$ cat config.mk
export PLATFORM = asap7
export DESIGN_NAME = program_loader
export DESIGN_NICKNAME = d
export VERILOG_FILES = /design/src/rtl/microprocessor_pkg.sv /design/src/rtl/byte_timeout.sv /design/src/rtl/program_loader.sv
export SDC_FILE = /design/constraint.sdc
export NUM_CORES = 1
export LEC_CHECK = 0
export BUFFER_PORTS_ARGS = -buffer_cell BUFx3_ASAP7_75t_R
export CORE_ASPECT_RATIO = 0.8
export CORE_MARGIN = 0.5
export CORE_UTILIZATION = 45
export CORNER = BC
export DETAILED_ROUTE_END_ITERATION = 8
export GPL_ROUTABILITY_DRIVEN = 0
export MAX_ROUTING_LAYER = M5
export PLACE_DENSITY_LB_ADDON = 0.3
export SLEW_MARGIN = 20
export SYNTH_ARGS = -nofsm -noshare
export SYNTH_HDL_FRONTEND = slang
export SYNTH_SLANG_ARGS = --single-unit
$ cat constraint.sdc
# times in ps, capacitances in fF
create_clock -name clk -period 310 [get_ports clk]
set_clock_uncertainty 15 [all_clocks]
set_input_delay 62 -clock clk [delete_from_list [all_inputs] [get_ports clk]]
set_output_delay 62 -clock clk [all_outputs]
set_load 5 [all_outputs]
$ cat src/rtl/microprocessor_pkg.sv
// Shared definitions for the processor top level: loader state encoding,
// frame sync byte and instruction width.
package microprocessor_pkg;

    localparam int         INSTR_W   = 32;
    localparam logic [7:0] SYNC_BYTE = 8'hA5;

    typedef enum logic [2:0] {
        ST_IDLE   = 3'd0,
        ST_LEN_HI = 3'd1,
        ST_LEN_LO = 3'd2,
        ST_DATA   = 3'd3,
        ST_CHECK  = 3'd4,
        ST_DONE   = 3'd5,
        ST_ERROR  = 3'd6
    } loader_state_t;

endpackage

$ cat src/rtl/byte_timeout.sv
// Idle counter between received bytes; expired pulses on the cycle the count
// would reach TIMEOUT_CYCLES, unless a byte clears it in that same cycle.
module byte_timeout #(
    parameter int TIMEOUT_CYCLES = 1000000
) (
    input  logic clk,
    input  logic resetN,
    input  logic clear,
    input  logic enable,
    output logic expired
);

    localparam int CNT_W = $clog2(TIMEOUT_CYCLES + 1);

    logic [CNT_W-1:0] count;

    always_ff @(posedge clk) begin
        if (!resetN) begin
            count <= '0;
        end else if (clear || !enable) begin
            count <= '0;
        end else begin
            count <= count + CNT_W'(1);
        end
    end

    assign expired = enable && !clear && (count == CNT_W'(TIMEOUT_CYCLES - 1));

endmodule

$ cat src/rtl/program_loader.sv
// Framed byte-stream loader for instruction memory: assembles big-endian words,
// writes them from address 0 and holds the CPU until the checksum verifies.
module program_loader
    import microprocessor_pkg::*;
#(
    parameter int ADDR_W         = 8,
    parameter int TIMEOUT_CYCLES = 1000000
) (
    input  logic               clk,
    input  logic               resetN,
    input  logic               byteValid,
    input  logic [7:0]         byteData,
    output logic               byteReady,
    output logic               imemWrite,
    output logic [ADDR_W-1:0]  imemAddress,
    output logic [INSTR_W-1:0] imemWriteData,
    output logic               cpuHold,
    output logic               loadDone,
    output logic               loadError,
    output loader_state_t      debug_state
);

    localparam logic [16:0] MAX_WORDS = 17'd1 << ADDR_W;

    // A byte moves only when byteValid and byteReady are both high on a rising
    // edge; byteReady stays high whenever out of reset, so there is no stall.
    logic accept;
    logic is_sync;
    logic expired;
    logic timer_enable;
    logic word_last;

    loader_state_t          state;
    loader_state_t          state_next;
    logic [7:0]             len_hi;
    logic [15:0]            words_left;
    logic [ADDR_W-1:0]      word_addr;
    logic [1:0]             byte_idx;
    logic [INSTR_W-9:0]     assembly;
    logic [7:0]             csum;
    logic [15:0]            length;

    assign accept       = byteValid && byteReady;
    assign is_sync      = (byteData == SYNC_BYTE);
    assign word_last    = (byte_idx == 2'd3);
    assign length       = {len_hi, byteData};
    assign timer_enable = (state == ST_LEN_HI) || (state == ST_LEN_LO) ||
                          (state == ST_DATA)   || (state == ST_CHECK);

    byte_timeout #(
        .TIMEOUT_CYCLES(TIMEOUT_CYCLES)
    ) u_timeout (
        .clk    (clk),
        .resetN (resetN),
        .clear  (accept),
        .enable (timer_enable),
        .expired(expired)
    );

    always_ff @(posedge clk) begin
        if (!resetN) begin
            state <= ST_IDLE;
        end else begin
            state <= state_next;
        end
    end

    always_comb begin
        state_next = state;
        unique case (state)
            ST_IDLE: begin
                if (accept && is_sync) state_next = ST_LEN_HI;
            end
            ST_LEN_HI: begin
                if (accept)       state_next = ST_LEN_LO;
                else if (expired) state_next = ST_ERROR;
            end
            ST_LEN_LO: begin
                if (accept) begin
                    if (length == 16'd0)                state_next = ST_CHECK;
                    else if ({1'b0, length} > MAX_WORDS) state_next = ST_ERROR;
                    else                                state_next = ST_DATA;
                end else if (expired) begin
                    state_next = ST_ERROR;
                end
            end
            ST_DATA: begin
                if (accept) begin
                    if (word_last && words_left == 16'd1) state_next = ST_CHECK;
                end else if (expired) begin
                    state_next = ST_ERROR;
                end
            end
            ST_CHECK: begin
                if (accept)       state_next = (byteData == csum) ? ST_DONE : ST_ERROR;
                else if (expired) state_next = ST_ERROR;
            end
            ST_DONE, ST_ERROR: begin
                if (accept && is_sync) state_next = ST_LEN_HI;
            end
            default: state_next = ST_IDLE;
        endcase
    end

    always_ff @(posedge clk) begin
        if (!resetN) begin
            byteReady     <= 1'b0;
            imemWrite     <= 1'b0;
            imemAddress   <= '0;
            imemWriteData <= '0;
            len_hi        <= '0;
            words_left    <= '0;
            word_addr     <= '0;
            byte_idx      <= '0;
            assembly      <= '0;
            csum          <= '0;
        end else begin
            byteReady <= 1'b1;
            imemWrite <= 1'b0;
            if (accept) begin
                unique case (state)
                    ST_IDLE, ST_DONE, ST_ERROR: begin
                        if (is_sync) begin
                            csum      <= '0;
                            word_addr <= '0;
                            byte_idx  <= '0;
                        end
                    end
                    ST_LEN_HI: len_hi <= byteData;
                    ST_LEN_LO: words_left <= length;
                    ST_DATA: begin
                        assembly <= {assembly[INSTR_W-17:0], byteData};
                        csum     <= csum ^ byteData;
                        byte_idx <= byte_idx + 2'd1;
                        // Address and data registers only change with a new strobe.
                        if (word_last) begin
                            imemWrite     <= 1'b1;
                            imemAddress   <= word_addr;
                            imemWriteData <= {assembly, byteData};
                            word_addr     <= word_addr + ADDR_W'(1);
                            words_left    <= words_left - 16'd1;
                        end
                    end
                    default: ;
                endcase
            end
        end
    end

    assign cpuHold     = (state != ST_DONE);
    assign loadDone    = (state == ST_DONE);
    assign loadError   = (state == ST_ERROR);
    assign debug_state = state;

endmodule
==> results.md, run 1 <==
- The run finished with clean final reports.
- The required time of the worst setup path is between 200 and 250 ps.
- In the layout the commonest cells are 131 x DFFHQNx1, 99 x INVx1, 82 x OA211x2.
- The number of top-level design ports is 59.
- The cell internal power dissipation is 1.239 mW.
- The master cell of the clock root buffer is BUFx4.
- The repair_antennas step left the layout with diodes totalling 0.
- Relative to the synthesized area, the layout overhead comes to 12.16%.
- After detailed routing, the average wire length per cell comes to about 2 µm.
- Leaving out fill and tap cells, the most frequent cell in the layout is DFFHQNx1.
- The total number of H-tree levels is 4.
- The tool flagged a number of max-cap violations equal to 0.
- Measured along the y axis, the die boundary spans ~14 µm.
- Buffers added to address setup during post-CTS repair amount to 0.
- The minimum clock period after layout is between 200 and 300 ps.
- Counting flops and latches in the post-synthesis netlist gives 131.
- The largest buffer count on any clock path is 2.
- Gates resized during post-CTS repair numbered 0.
- The leakage power is 72.45 nW.
- The die is around 17 µm wide.
- The portion of the clock cycle consumed by the worst path in the final layout is 90.44%.
- Clock-pin slew was measured on the worst setup and hold paths at around 12 ps.
- At the pin with the least slew margin, the transition time is between 100 and 150 ps.
- Static timing analysis puts the maximum clock frequency at 3.567 GHz.
- The number of synthesis warnings is 1.
- The number of vias per cell is around 7.4.
- The final-layout setup total negative slack is 0 ps.
- The first global-routing pass estimated 2808 µm of wire.
- The slowest stage of the critical path is the DFFHQNx1 cell.
- The fraction of power spent switching nets is 27.20%.
- Along the worst path, the maximum fanout reaches 6.
- The global-route congestion overflow total is 0.
- Walking the worst path, the cells encountered are BUFx3 > OR3x1 > INVx1 > BUFx3.
- The number of clock buffers added by TritonCTS is 17.
- Combinational logic is responsible for between 10% and 20% of the overall power.
- The detailed router finished its first iteration with around 230 violations.
- The starting density of the core is a little under half.
- Across all layers, the routed design uses about 6400 vias.
- TritonCTS built the clock tree.
- Data on the critical path arrives at its endpoint at 203 ps.
- The type of element launching the critical path is a register.
- Setup repair after global routing left no endpoint under its margin.
- For this run, the slowest stage of the critical path takes roughly 50 ps.
- The layout cell share with drive strength beyond 1 is 38.77%.
- The worst-skew pair later-pin latency is approximately 62 ps.
- The antenna violation net count after detailed routing is 0.
- CTS saw 131 sinks.
- Setup violations remaining at the end of the flow were counted as 0.
- Of the total power, the clock network draws between 40 and 50%.
- The classification of the worst setup path is reg -> out.
- The cell seen most often among critical-path stages is BUFx3.
- Headroom to the max-slew limit came out at between 60% and 70%.
- Buffers inserted to repair hold after CTS numbered 0.
- The path category of the worst min-delay check is in -> reg.
- Counting the fill cells in the layout gives about 980.
- For this run, the leading register cell type out of synthesis is DFFHQNx1.
- The instance count of the mapped netlist is just over 700.
- For this run, the detailed router's first-pass iteration total came to 4.
- The half-perimeter wire length of the detailed placement result is roughly 1200 µm.
- Entering global routing, the biggest net connects 68 pins.
- The floorplan step defined a die boundary enclosing ~230 µm².
- At the end of the flow, the number of nets in the layout was around 760.
- Port buffering added between 50 and 60 buffers.
- The aggregate routed wire length is approximately 1700 µm.
- Synthesis produced a netlist with a net count of slightly above 700.
- A synthesized cell averages approximately 0.13 µm².
- Row generation in the floorplan step produced 46 rows.
- The switching power summed over all nets is around 0.46 mW.
- The cell area after placement is 96.20 µm².
- The via count of the first global-routing pass is 5919.
- The count of pins over their slew limit is 0.
- Registers are responsible for approximately 41% of the overall power.
- The hold violation total from the final report is 0.
- Sequential cells were found to cover 42.04% of the synthesized design area.
- The synthesized netlist contains 38 unique library cells.
- The design draws ~1.7 mW.
- For this design the ratio of total power to cell area is around 17000 mW/mm².
- The worst-case IR drop observed on VDD is between 0.008 and 0.009 V.
- The summed instance area of the synthesized netlist is just over 90 µm².
- The area of the core is about 200 µm².
- The post-synthesis async set-or-reset flop share is 0%.
- With fillers left out, the area of the finished cells amounts to 101.9 µm².
- The count of unresolved DRC violations after routing is 0.
- The critical path capture point type is an output port.
- The total routing resource utilization after global routing is approximately an eighth.
[path summary, 6_finish.rpt]
check | from | to | slack [ps] | depth (start not counted)
min | byteData[6] | assembly[6] | 6 | 2
max reg2reg | u_timeout.count[0] | u_timeout.count[19] | 53 | 6
min reg2reg | word_addr[0] | word_addr[0] | 31 | 1
max | debug_state[2] | loadDone | 30 | 4
[per-stage QoR]
step                      hold slack, ps  worst slack (ps)  utilization, %  cells
final                              6.154             29.65           51.86    858
after global routing               3.118             22.75           51.86    858
after CTS                          4.905             28.48           51.86    858
after detailed placement           30.75             32.97           48.95    826
after global placement             29.93             34.56           48.95    826
after floorplan                    27.98             45.39               -    712
[worst max-delay path, delay by kind of cell (launching register included)]
| family | cells | cell delay, ps |
|---|---|---|
| simple gates | 1 | 34 |
| buf+inv | 3 | 56 |
| flops | 1 | 50 |
[synth_stat cells (3+ instances only)]
master,number,area share [%]
AOI21x1,8,1.0
OAI21x1,17,2.2
OA21x2,36,4.0
AND2x2,20,1.9
NAND2x1,58,5.6
INVx1,99,4.8
AND3x1,34,3.3
XOR2x2,10,1.8
AO221x1,3,0.48
OR4x1,5,0.56
OA211x2,82,11
OR2x2,26,2.5
OR2x4,4,0.51
AO21x1,29,2.8
BUFx2,44,3.5
AO32x1,3,0.39
NOR2x1,16,1.5
AND5x1,7,0.90
OR3x1,33,3.2
DFFHQNx1,131,42
XNOR2x2,5,0.88
AND4x1,16,1.8
[cells by family (layout without fill, tap and decap cells)]
group | after synthesis | after routing | share of synthesized area, %
AOI/OAI and AO/OA | 186 | 186 | 22.85
xor gates and xnor gates | 17 | 17 | 3.033
buffers and inverters | 148 | 202 | 8.745
DFF | 131 | 131 | 42.04
and+or+nand+nor | 230 | 230 | 23.33
[power groups by stage]
stage	Combinational (mW)	Sequential (mW)	Clock [mW]
global placement	0.281	0.711	0
finish	0.286	0.692	0.724
CTS	0.284	0.692	0.730
global route	0.296	0.692	0.752
floorplan	0.250	0.710	0
detailed placement	0.282	0.711	0
[sequential cells by signal, indices dropped and copies added, names as in the netlist, 2 cells and up]
signal	count
len_hi	8
csum	8
debug_state	3
word_addr	8
words_left	16
u_timeout.count	20
assembly	24
imemAddress	8
byte_idx	2
imemWriteData	32
[metal layers]
layer | vias to the layer above | global-route usage [%] | routed length (µm)
M4 | 56 | 2.404 | 125
M1 | 2516 | - | -
M7 | - | - | 0
M5 | 0 | 2.277 | 38
M3 | 336 | 17.78 | 841
M6 | 0 | - | 0
M2 | 3477 | 22.33 | 715
[area by class of cell]
type,instances,area [µm²],share of cell area (%)
Timing Repair Buffer,69,6.153,6.037
Clock inverter,7,0.9040,0.8870
Inverter,101,4.447,4.363
Sequential cell,131,38.20,37.48
Multi-Input combinational cell,433,44.72,43.88
Tap cell,92,2.683,2.632
Clock buffer,25,4.811,4.721
(Power assumes the default switching activity.)
==> run 2: changes to the inputs <==
--- a/config.mk
+++ b/config.mk
@@ -5,16 +5,18 @@
 export SDC_FILE = /design/constraint.sdc
 export NUM_CORES = 1
 export LEC_CHECK = 0
-export BUFFER_PORTS_ARGS = -buffer_cell BUFx3_ASAP7_75t_R
 export CORE_ASPECT_RATIO = 0.8
 export CORE_MARGIN = 0.5
 export CORE_UTILIZATION = 45
 export CORNER = BC
 export DETAILED_ROUTE_END_ITERATION = 8
+export DONT_BUFFER_PORTS = 1
 export GPL_ROUTABILITY_DRIVEN = 0
 export MAX_ROUTING_LAYER = M5
 export PLACE_DENSITY_LB_ADDON = 0.3
 export SLEW_MARGIN = 20
 export SYNTH_ARGS = -nofsm -noshare
 export SYNTH_HDL_FRONTEND = slang
+export SYNTH_HIERARCHICAL = 1
+export SYNTH_MINIMUM_KEEP_SIZE = 0
 export SYNTH_SLANG_ARGS = --single-unit
==> results.md, run 2 <==
- The critical path in this run is classified as reg -> out.
- The tree is rooted in a BUFx4.
- The portion of the clock cycle consumed by the worst path in the final layout is 94.85% (+4.4 points).
- The number of search-and-repair iterations in the first detailed-routing pass is 4 (unchanged).
- The total routing resource utilization after global routing was 12.17% (+0.26 points).
- The worst hold path depth is 2 (unchanged).
- The startpoint of the lowest-slack register-to-register path is debug_state[0].
- The number of buffers created by CTS is 17 (unchanged).
- Yosys instantiated no cell more often than DFFHQNx1.
- The share of the yosys chip area belonging to registers is 41.19% (-0.85 points).
- The leakage power is 67.27 nW (-7.1%).
- The run finished with clean final reports.
- The area used by multi-input combinational logic is 45.23 µm² (+1.1%).
- The half-perimeter wire length of the detailed placement result came to 1190 µm (+1.2%).
- The final number of setup-violating endpoints is 0 (unchanged).
- The number of sinks on the clock net is 131 (unchanged).
- The starting density of the core came to 45.72% (-0.52 points).
- The fmax was 3.401 GHz (-4.7%).
- Relative to the synthesized area, the layout overhead comes to 6.540%.
- The critical path capture point type is an output port.
- The aggregate routed wire length came to 1792 µm (+4.2%).
- The worst min-delay path startpoint is byteData[4].
- The number of different library cells in the post-synthesis netlist is 48 (+26%).
- The flip-flop and latch count after synthesis is 131 (unchanged).
- The hold violation total from the final report was 0 (unchanged).
- The critical path goes through INVx5 > OR3x1 > INVx1.
- The share of synthesized cell area in full adder, half adder and majority cells is 0% (unchanged).
- The post-synthesis async set-or-reset flop share is 0% (unchanged).
- The endpoint arrival time on the critical path came to 217 ps (+14 ps).
- The pin count of the biggest net entering global routing was 105 (+54%).
- The area fraction of the dominant cell type after synthesis is 41.19% (-0.85 points).
- The largest incremental delay on the critical path was 63 ps (+13 ps).
- The first-pass GRT wire length came to 2801 µm (-0.25%).
- The number of synthesis warnings came to 33 (+32).
- The count of instances resized after the clock tree is built is 0 (unchanged).
- The timing startpoint of the critical path is debug_state[1].
- The via count of the first global-routing pass is 5605 (-5.3%).
- The average routed wire per standard cell was 2.199 µm (+9.7%).
- In this run the worst hold path is classified as in -> reg.
- The chip width is 17.05 µm (+0.97%).
- The summed instance area of the synthesized netlist is 92.74 µm² (+2.1%).
- The global-route congestion overflow total is 0 (unchanged).
- The number of buffers and inverters on the critical path was 2 (-1).
- The final-layout setup total negative slack is 0 ps (unchanged).
- In this run the critical register-to-register path is captured at imemWriteData[28].
- The die height is 13.84 µm (+0.96%).
- The total of fill cells in the finished design is 975 (unchanged).
- For hold timing, the worst endpoint is assembly[4].
- The area share of xor/xnor cells in the synthesized design is 2.248% (-0.78 points).
- The slew at the pin closest to its max-slew limit is 231.3 ps (+118.5 ps).
- The largest buffer count on any clock path came to 2 (unchanged).
- The logic depth of the worst register-to-register path was 7 (+1).
- The number of input and output port buffers inserted came to 0 (-100%).
- The flip-flop cell with the highest count after synthesis is DFFHQNx1.
- The leading cell type in the layout, fill and taps excluded is DFFHQNx1.
- Leaving out fill and tap cells, the most frequent cells in the layout are 131 x DFFHQNx1, 102 x INVx1, 85 x OA211x2.
- The complex-gate fraction of the synthesized area came to 24.23% (+1.4 points).
- The highest fanout seen on the critical path is 8 (+2).
- The mean cell area of the mapped netlist is 0.1290 µm² (+1.1%).
- The worst-skew pair later-pin latency came to 63 ps (about the same).
- Grouping stages by cell kind, the critical path spends the most delay in flip-flops.
- Sorting the synthesized cells by area gives the leading types as DFFHQNx1 41%, OA211x2 11%, INVx1 4.8%.
- The main combinational cell family by area after synthesis is compound AO/OA/AOI/OAI gates.
- The area fraction in and, or, nand and nor cells after synthesis is 22.29% (-1.0 points).
- imemWriteData holds more flip-flops than any other register.
- The minimum clock period after layout is 294.0 ps (+13.68 ps).
- Setup repair after global routing left no endpoint under its margin.
- The number of flip-flops under the largest register name is 32 (unchanged).
- The number of vias per cell is 7.676 (+3.1%).
- The synthesized netlist net count is 730 (+0.97%).
- The number of antenna cells inserted is 0 (unchanged).
- The total power is 1.771 mW (+4.0%).
- The number of nets in the final layout was 719 (-5.9%).
- The clock transition at the register clock pins on the worst setup and hold paths after CTS was 12 ps (about the same).
- The area of the core is 202.8 µm² (+3.2%).
- The antenna violation net count after detailed routing came to 0 (unchanged).
- The sequential cell area is 38.20 µm² (unchanged).
- The largest registers in the layout are imemWriteData (32), assembly (24), u_timeout/count (20).
- DFFHQNx1 takes more of the synthesized area than any other cell.
- The normalized max-slew margin is 27.73% (-37 points).
- The number of top-level design ports came to 59 (unchanged).
- The total vias in the final route was 6256 (-2.0%).
- Counting instances in the post-synthesis netlist gives the leading cell types as 131 x DFFHQNx1, 102 x INVx1, 85 x OA211x2.
- The total die area is 236.0 µm² (+1.9%).
- The row count is 47 (+2.2%).
- The worst IR drop on VDD is 0.006639 V (-20%).
- The type of element launching the critical path is a register.
- The count of pins over their slew limit came to 0 (unchanged).
- The layout cell share with drive strength beyond 1 is 37.45% (-1.3 points).
- The flop-to-flop setup slack is 25 ps (-28 ps).
- The count of unresolved DRC violations after routing came to 0 (unchanged).
- The total number of H-tree levels was 4 (unchanged).
- The CTS tree is done.
- The power density over the cells is 17920 mW/mm² (+7.3%).
- The number of DRC markers after the initial detailed-route iteration is 110 (-52%).
- For this design, the slowest cell found on the critical path is DFFHQNx1.
- The required time of the worst setup path is 233 ps (about the same).
- The max-cap check violation count came to 0 (unchanged).
- The instance count of the mapped netlist came to 719 (+0.98%).
## run 2: timing repair
item / in CTS / in global routing
setup buffers: 0 / 0
hold buffers: 11 / 0
setup endpoints to repair: 0 / 0
hold endpoints to repair: 26 / 0
## run 2: worst max-delay path by stage
stage / cells after the start / slack [ps] / endpoint
3_5_place_dp: 6 / 28 / word_addr[2]
6_report: 3 / 16 / loadDone
4_1_cts: 3 / 15 / loadDone
3_3_place_gp: 6 / 31 / word_addr[2]
2_1_floorplan: 9 / 56 / debug_state[2]
5_1_grt: 3 / 9 / loadDone
## run 2: layout make-up
type | instances | share of cell area [%]
multi-input cells | 430 | 45.77
well taps | 94 | 2.774
clock inverters | 10 | 1.225
repair buffers | 22 | 1.963
flip-flops and latches | 131 | 38.66
clock buffers | 22 | 4.766
inverters | 106 | 4.840
## run 2: per-layer routing
layer | vias up | GRT usage (%) | wire [µm]
M1 | 2440 | - | -
M2 | 3484 | 22.38 | 743
M3 | 278 | 17.96 | 865
M4 | 54 | 2.721 | 140
M5 | 0 | 2.828 | 42
M6 | 0 | - | 0
M7 | - | - | 0
## run 2: cells by family (layout without fill, tap and decap cells)
family / after synthesis / after routing
and+or+nand+nor: 220 / 220
AOI/OAI and AO/OA: 197 / 197
buffers and inverters: 158 / 160
DFF: 131 / 131
xor gates and xnor gates: 13 / 13
## run 2: power breakdown
part / internal (mW) / leakage [nW] / switching (mW)
logic: 0.141 / 40.4 / 0.169
clock network: 0.451 / 5.32 / 0.299
registers: 0.678 / 21.6 / 0.0318
## run 2: stage by stage
stage / hold slack [ps] / area (µm²) / setup slack (ps) / instances / util [%]
after CTS: 3.006 / 98.81 / 15.35 / 815 / 48.71
after detailed placement: 27.39 / 92.09 / 27.57 / 772 / 45.40
final: 5.338 / 98.81 / 15.97 / 815 / 48.71
after floorplan: 25.42 / 92.74 / 56.18 / 719 / -
after global placement: 26.96 / 92.09 / 30.62 / 772 / 45.40
after global routing: 3.487 / 98.81 / 8.595 / 815 / 48.71
==> run 3: changes to the inputs <==
--- a/config.mk
+++ b/config.mk
@@ -5,6 +5,8 @@
 export SDC_FILE = /design/constraint.sdc
 export NUM_CORES = 1
 export LEC_CHECK = 0
+export CELL_PAD_IN_SITES_DETAIL_PLACEMENT = 1
+export CELL_PAD_IN_SITES_GLOBAL_PLACEMENT = 1
 export CORE_ASPECT_RATIO = 0.8
 export CORE_MARGIN = 0.5
 export CORE_UTILIZATION = 45
==> results.md, run 3 (synthesized netlist as in run 2, its figures left out) <==
- The sequential cell area was 38.20 µm² (unchanged).
- The number of sinks on the clock net is 131 (unchanged).
- The required time of the worst setup path is 233 ps (about the same).
- The library cell used most frequently in the layout, excluding fill and tap cells, is DFFHQNx1.
- The antenna violation net count after detailed routing is 0 (unchanged).
- The clock transition at the register clock pins on the worst setup and hold paths after CTS is 14 ps (+2 ps).
- The flop-to-flop setup slack is 28 ps (+4 ps).
- The half-perimeter wire length of the detailed placement result is 1308 µm (+9.9%).
- The starting density of the core is 45.72% (unchanged).
- The area used by multi-input combinational logic is 45.23 µm² (unchanged).
- The total number of H-tree levels came to 4 (unchanged).
- The classification of the worst setup path is reg -> out.
- The fraction of power consumed by the clock network is 41.0% (-1.4 points).
- The register with the most flip-flops is imemWriteData.
- The CTS tree is done.
- The number of input and output port buffers inserted is 0 (unchanged).
- The via count of the first global-routing pass was 5920 (+5.6%).
- The first-pass GRT wire length came to 3052 µm (+9.0%).
- The fmax is 3.392 GHz (-0.28%).
- The worst hold path depth came to 2 (unchanged).
- The total vias in the final route is 6363 (+1.7%).
- The slew at the pin closest to its max-slew limit is 145.3 ps (-85.98 ps).
- The aggregate routed wire length came to 1959 µm (+9.3%).
- The worst hold slack is 5.228 ps (-0.1102 ps).
- The average routed wire per standard cell was 2.398 µm (+9.1%).
- The number of top-level design ports was 59 (unchanged).
- The number of antenna cells inserted is 0 (unchanged).
- The minimum clock period after layout is 294.8 ps (+0.8128 ps).
- The total of fill cells in the finished design is 1260 (+29%).
- The endpoint arrival time on the critical path is 218 ps (about the same).
- The max-cap check violation count is 0 (unchanged).
- The worst min-delay path startpoint is byteData[2].
- The worst setup path is captured at an output port.
- The global-route congestion overflow total is 0 (unchanged).
- The chip width came to 17.05 µm (unchanged).
- The largest buffer count on any clock path came to 2 (unchanged).
- The path category of the worst min-delay check is in -> reg.
- The number of flip-flops under the largest register name was 32 (unchanged).
- The count of pins over their slew limit is 0 (unchanged).
- The startpoint of the lowest-slack register-to-register path is debug_state[1].
- The number of vias per cell was 7.788 (+1.5%).
- The normalized max-slew margin came to 54.60% (+27 points).
- The top cell types in the final layout, fill and taps aside, are 131 x DFFHQNx1, 102 x INVx1, 85 x OA211x2.
- The post-placement cell count was 773 (+0.13%).
- The layout cell share with drive strength beyond 1 is 37.62% (+0.17 points).
- The largest incremental delay on the critical path was 63 ps (about the same).
- The critical register-to-register path endpoint is imemWriteData[19].
- The pin count of the biggest net entering global routing came to 94 (-10%).
- The row count is 47 (unchanged).
- The sequential fraction of design power is 40.6% (+0.5 points).
- The hold violation total from the final report was 0 (unchanged).
- The number of buffers created by CTS came to 17 (unchanged).
- The flow ran to the end, and the final reports show no timing, DRC or antenna violations.
- The post-CTS repair timing setup buffer count is 0 (unchanged).
- The switching power summed over all nets is 0.5079 mW (+1.5%).
- The highest fanout seen on the critical path came to 8 (unchanged).
- The worst-skew pair later-pin latency is 63 ps (about the same).
- The area added between synthesis and finish was 6.462% (about the same).
- The master cell of the clock root buffer is BUFx4.
- The fraction of power spent switching nets is 29.23% (+0.98 points).
- On the critical path, the stage with the largest delay is an instance of DFFHQNx1.
- The type of element launching the critical path is a register.
- The total die area is 236.0 µm² (unchanged).
- The part of the total power dissipated in combinational logic is 18.4% (+0.9 points).
- The area of the core is 202.8 µm² (unchanged).
- The final number of setup-violating endpoints came to 0 (unchanged).
- Traced cell by cell, the critical path runs through INVx5 > OR3x1 > INVx1.
- The leakage power is 67.12 nW (-0.21%).
- The power density over the cells is 17600 mW/mm² (-1.8%).
- The logic depth of the worst register-to-register path was 5 (-2).
- The number of nets in the final layout is 721 (+0.28%).
- The die height is 13.84 µm (unchanged).
- The number of DRC markers after the initial detailed-route iteration is 179 (+63%).
- The worst IR drop on VDD is 0.006208 V (-6.5%).
- The number of cells in the finished layout apart from fillers is 817 (+0.25%).
- The final-layout setup total negative slack is 0 ps (unchanged).
- The count of unresolved DRC violations after routing was 0 (unchanged).
- Setup repair after global routing left no endpoint under its margin.
- The largest registers in the layout are imemWriteData (32), assembly (24), u_timeout/count (20).
- The cell internal power dissipation was 1.230 mW (-3.2%).
- The number of search-and-repair iterations in the first detailed-routing pass was 4 (unchanged).
- The total routing resource utilization after global routing is 13.30% (+1.1 points).
- The terminating pin of the worst hold path is assembly[2].
- The portion of the clock cycle consumed by the worst path in the final layout is 95.11% (+0.26 points).
-- run 3: cell types whose count changed in the layout (fill, tap and decap cells not counted) --
cell | before | now
BUFx3 | 8 | 7
BUFx2 | 11 | 12
INVx5 | 3 | 5
BUFx6f | 3 | 5
INVx6 | 4 | 3
BUFx24 | 2 | 1
-- run 3: worst max path at each step --
| stage | start | end | slack (ps) | cells past startpoint |
|---|---|---|---|---|
| 6_report | debug_state[1] | loadDone | 15 | 3 |
| 5_1_grt | debug_state[1] | loadDone | 5 | 3 |
| 4_1_cts | debug_state[1] | loadDone | 14 | 3 |
| 3_5_place_dp | debug_state[1] | imemWriteData[24] | 31 | 5 |
| 3_3_place_gp | debug_state[1] | imemWriteData[25] | 35 | 5 |
| 2_1_floorplan | debug_state[0] | debug_state[2] | 56 | 9 |
-- run 3: power groups by stage --
stage | combinational (mW) | clock [mW] | sequential (mW)
floorplan | 0.311 | 0 | 0.714
global placement | 0.305 | 0 | 0.724
detailed placement | 0.309 | 0 | 0.725
CTS | 0.318 | 0.718 | 0.705
global route | 0.334 | 0.738 | 0.706
finish | 0.320 | 0.713 | 0.705
-- run 3: critical path, delay by kind of cell, from the launching register on --
family	cells	cell delay (ps)
DFF	1	63
and+or+nand+nor	1	42
buffers and inverters	2	46
-- run 3: per-layer routing --
layer	global-route usage [%]	wire (µm)	share of wire (%)
M7	-	0	0
M6	-	0	0
M5	2.655	48	2.5
M4	2.670	144	7.4
M3	19.36	931	48
M2	25.51	835	43
-- run 3: area by class of cell --
type                       instances  share of cell area (%)
multi-input combinational        430                   45.81
tap                               94                   2.776
clock buffer                      21                   4.327
timing repair buffer              24                   2.245
inverter                         106                   4.843
clock inverter                    11                   1.314
sequential                       131                   38.69
-- run 3: stage by stage --
step	total power, mW	util [%]	area, µm²	setup WS [ps]
global route	1.778	48.68	98.74	5.186
CTS	1.741	48.61	98.59	14.18
floorplan	1.025	-	92.74	56.18
detailed placement	1.034	45.50	92.29	30.88
finish	1.738	48.68	98.74	15.15
global placement	1.029	45.50	92.29	35.16
-- run 3: repair_timing --
item / CTS / global route
endpoints found under the hold margin: 35 / 2
gates resized for setup: 0 / 0
hold buffers: 10 / 2
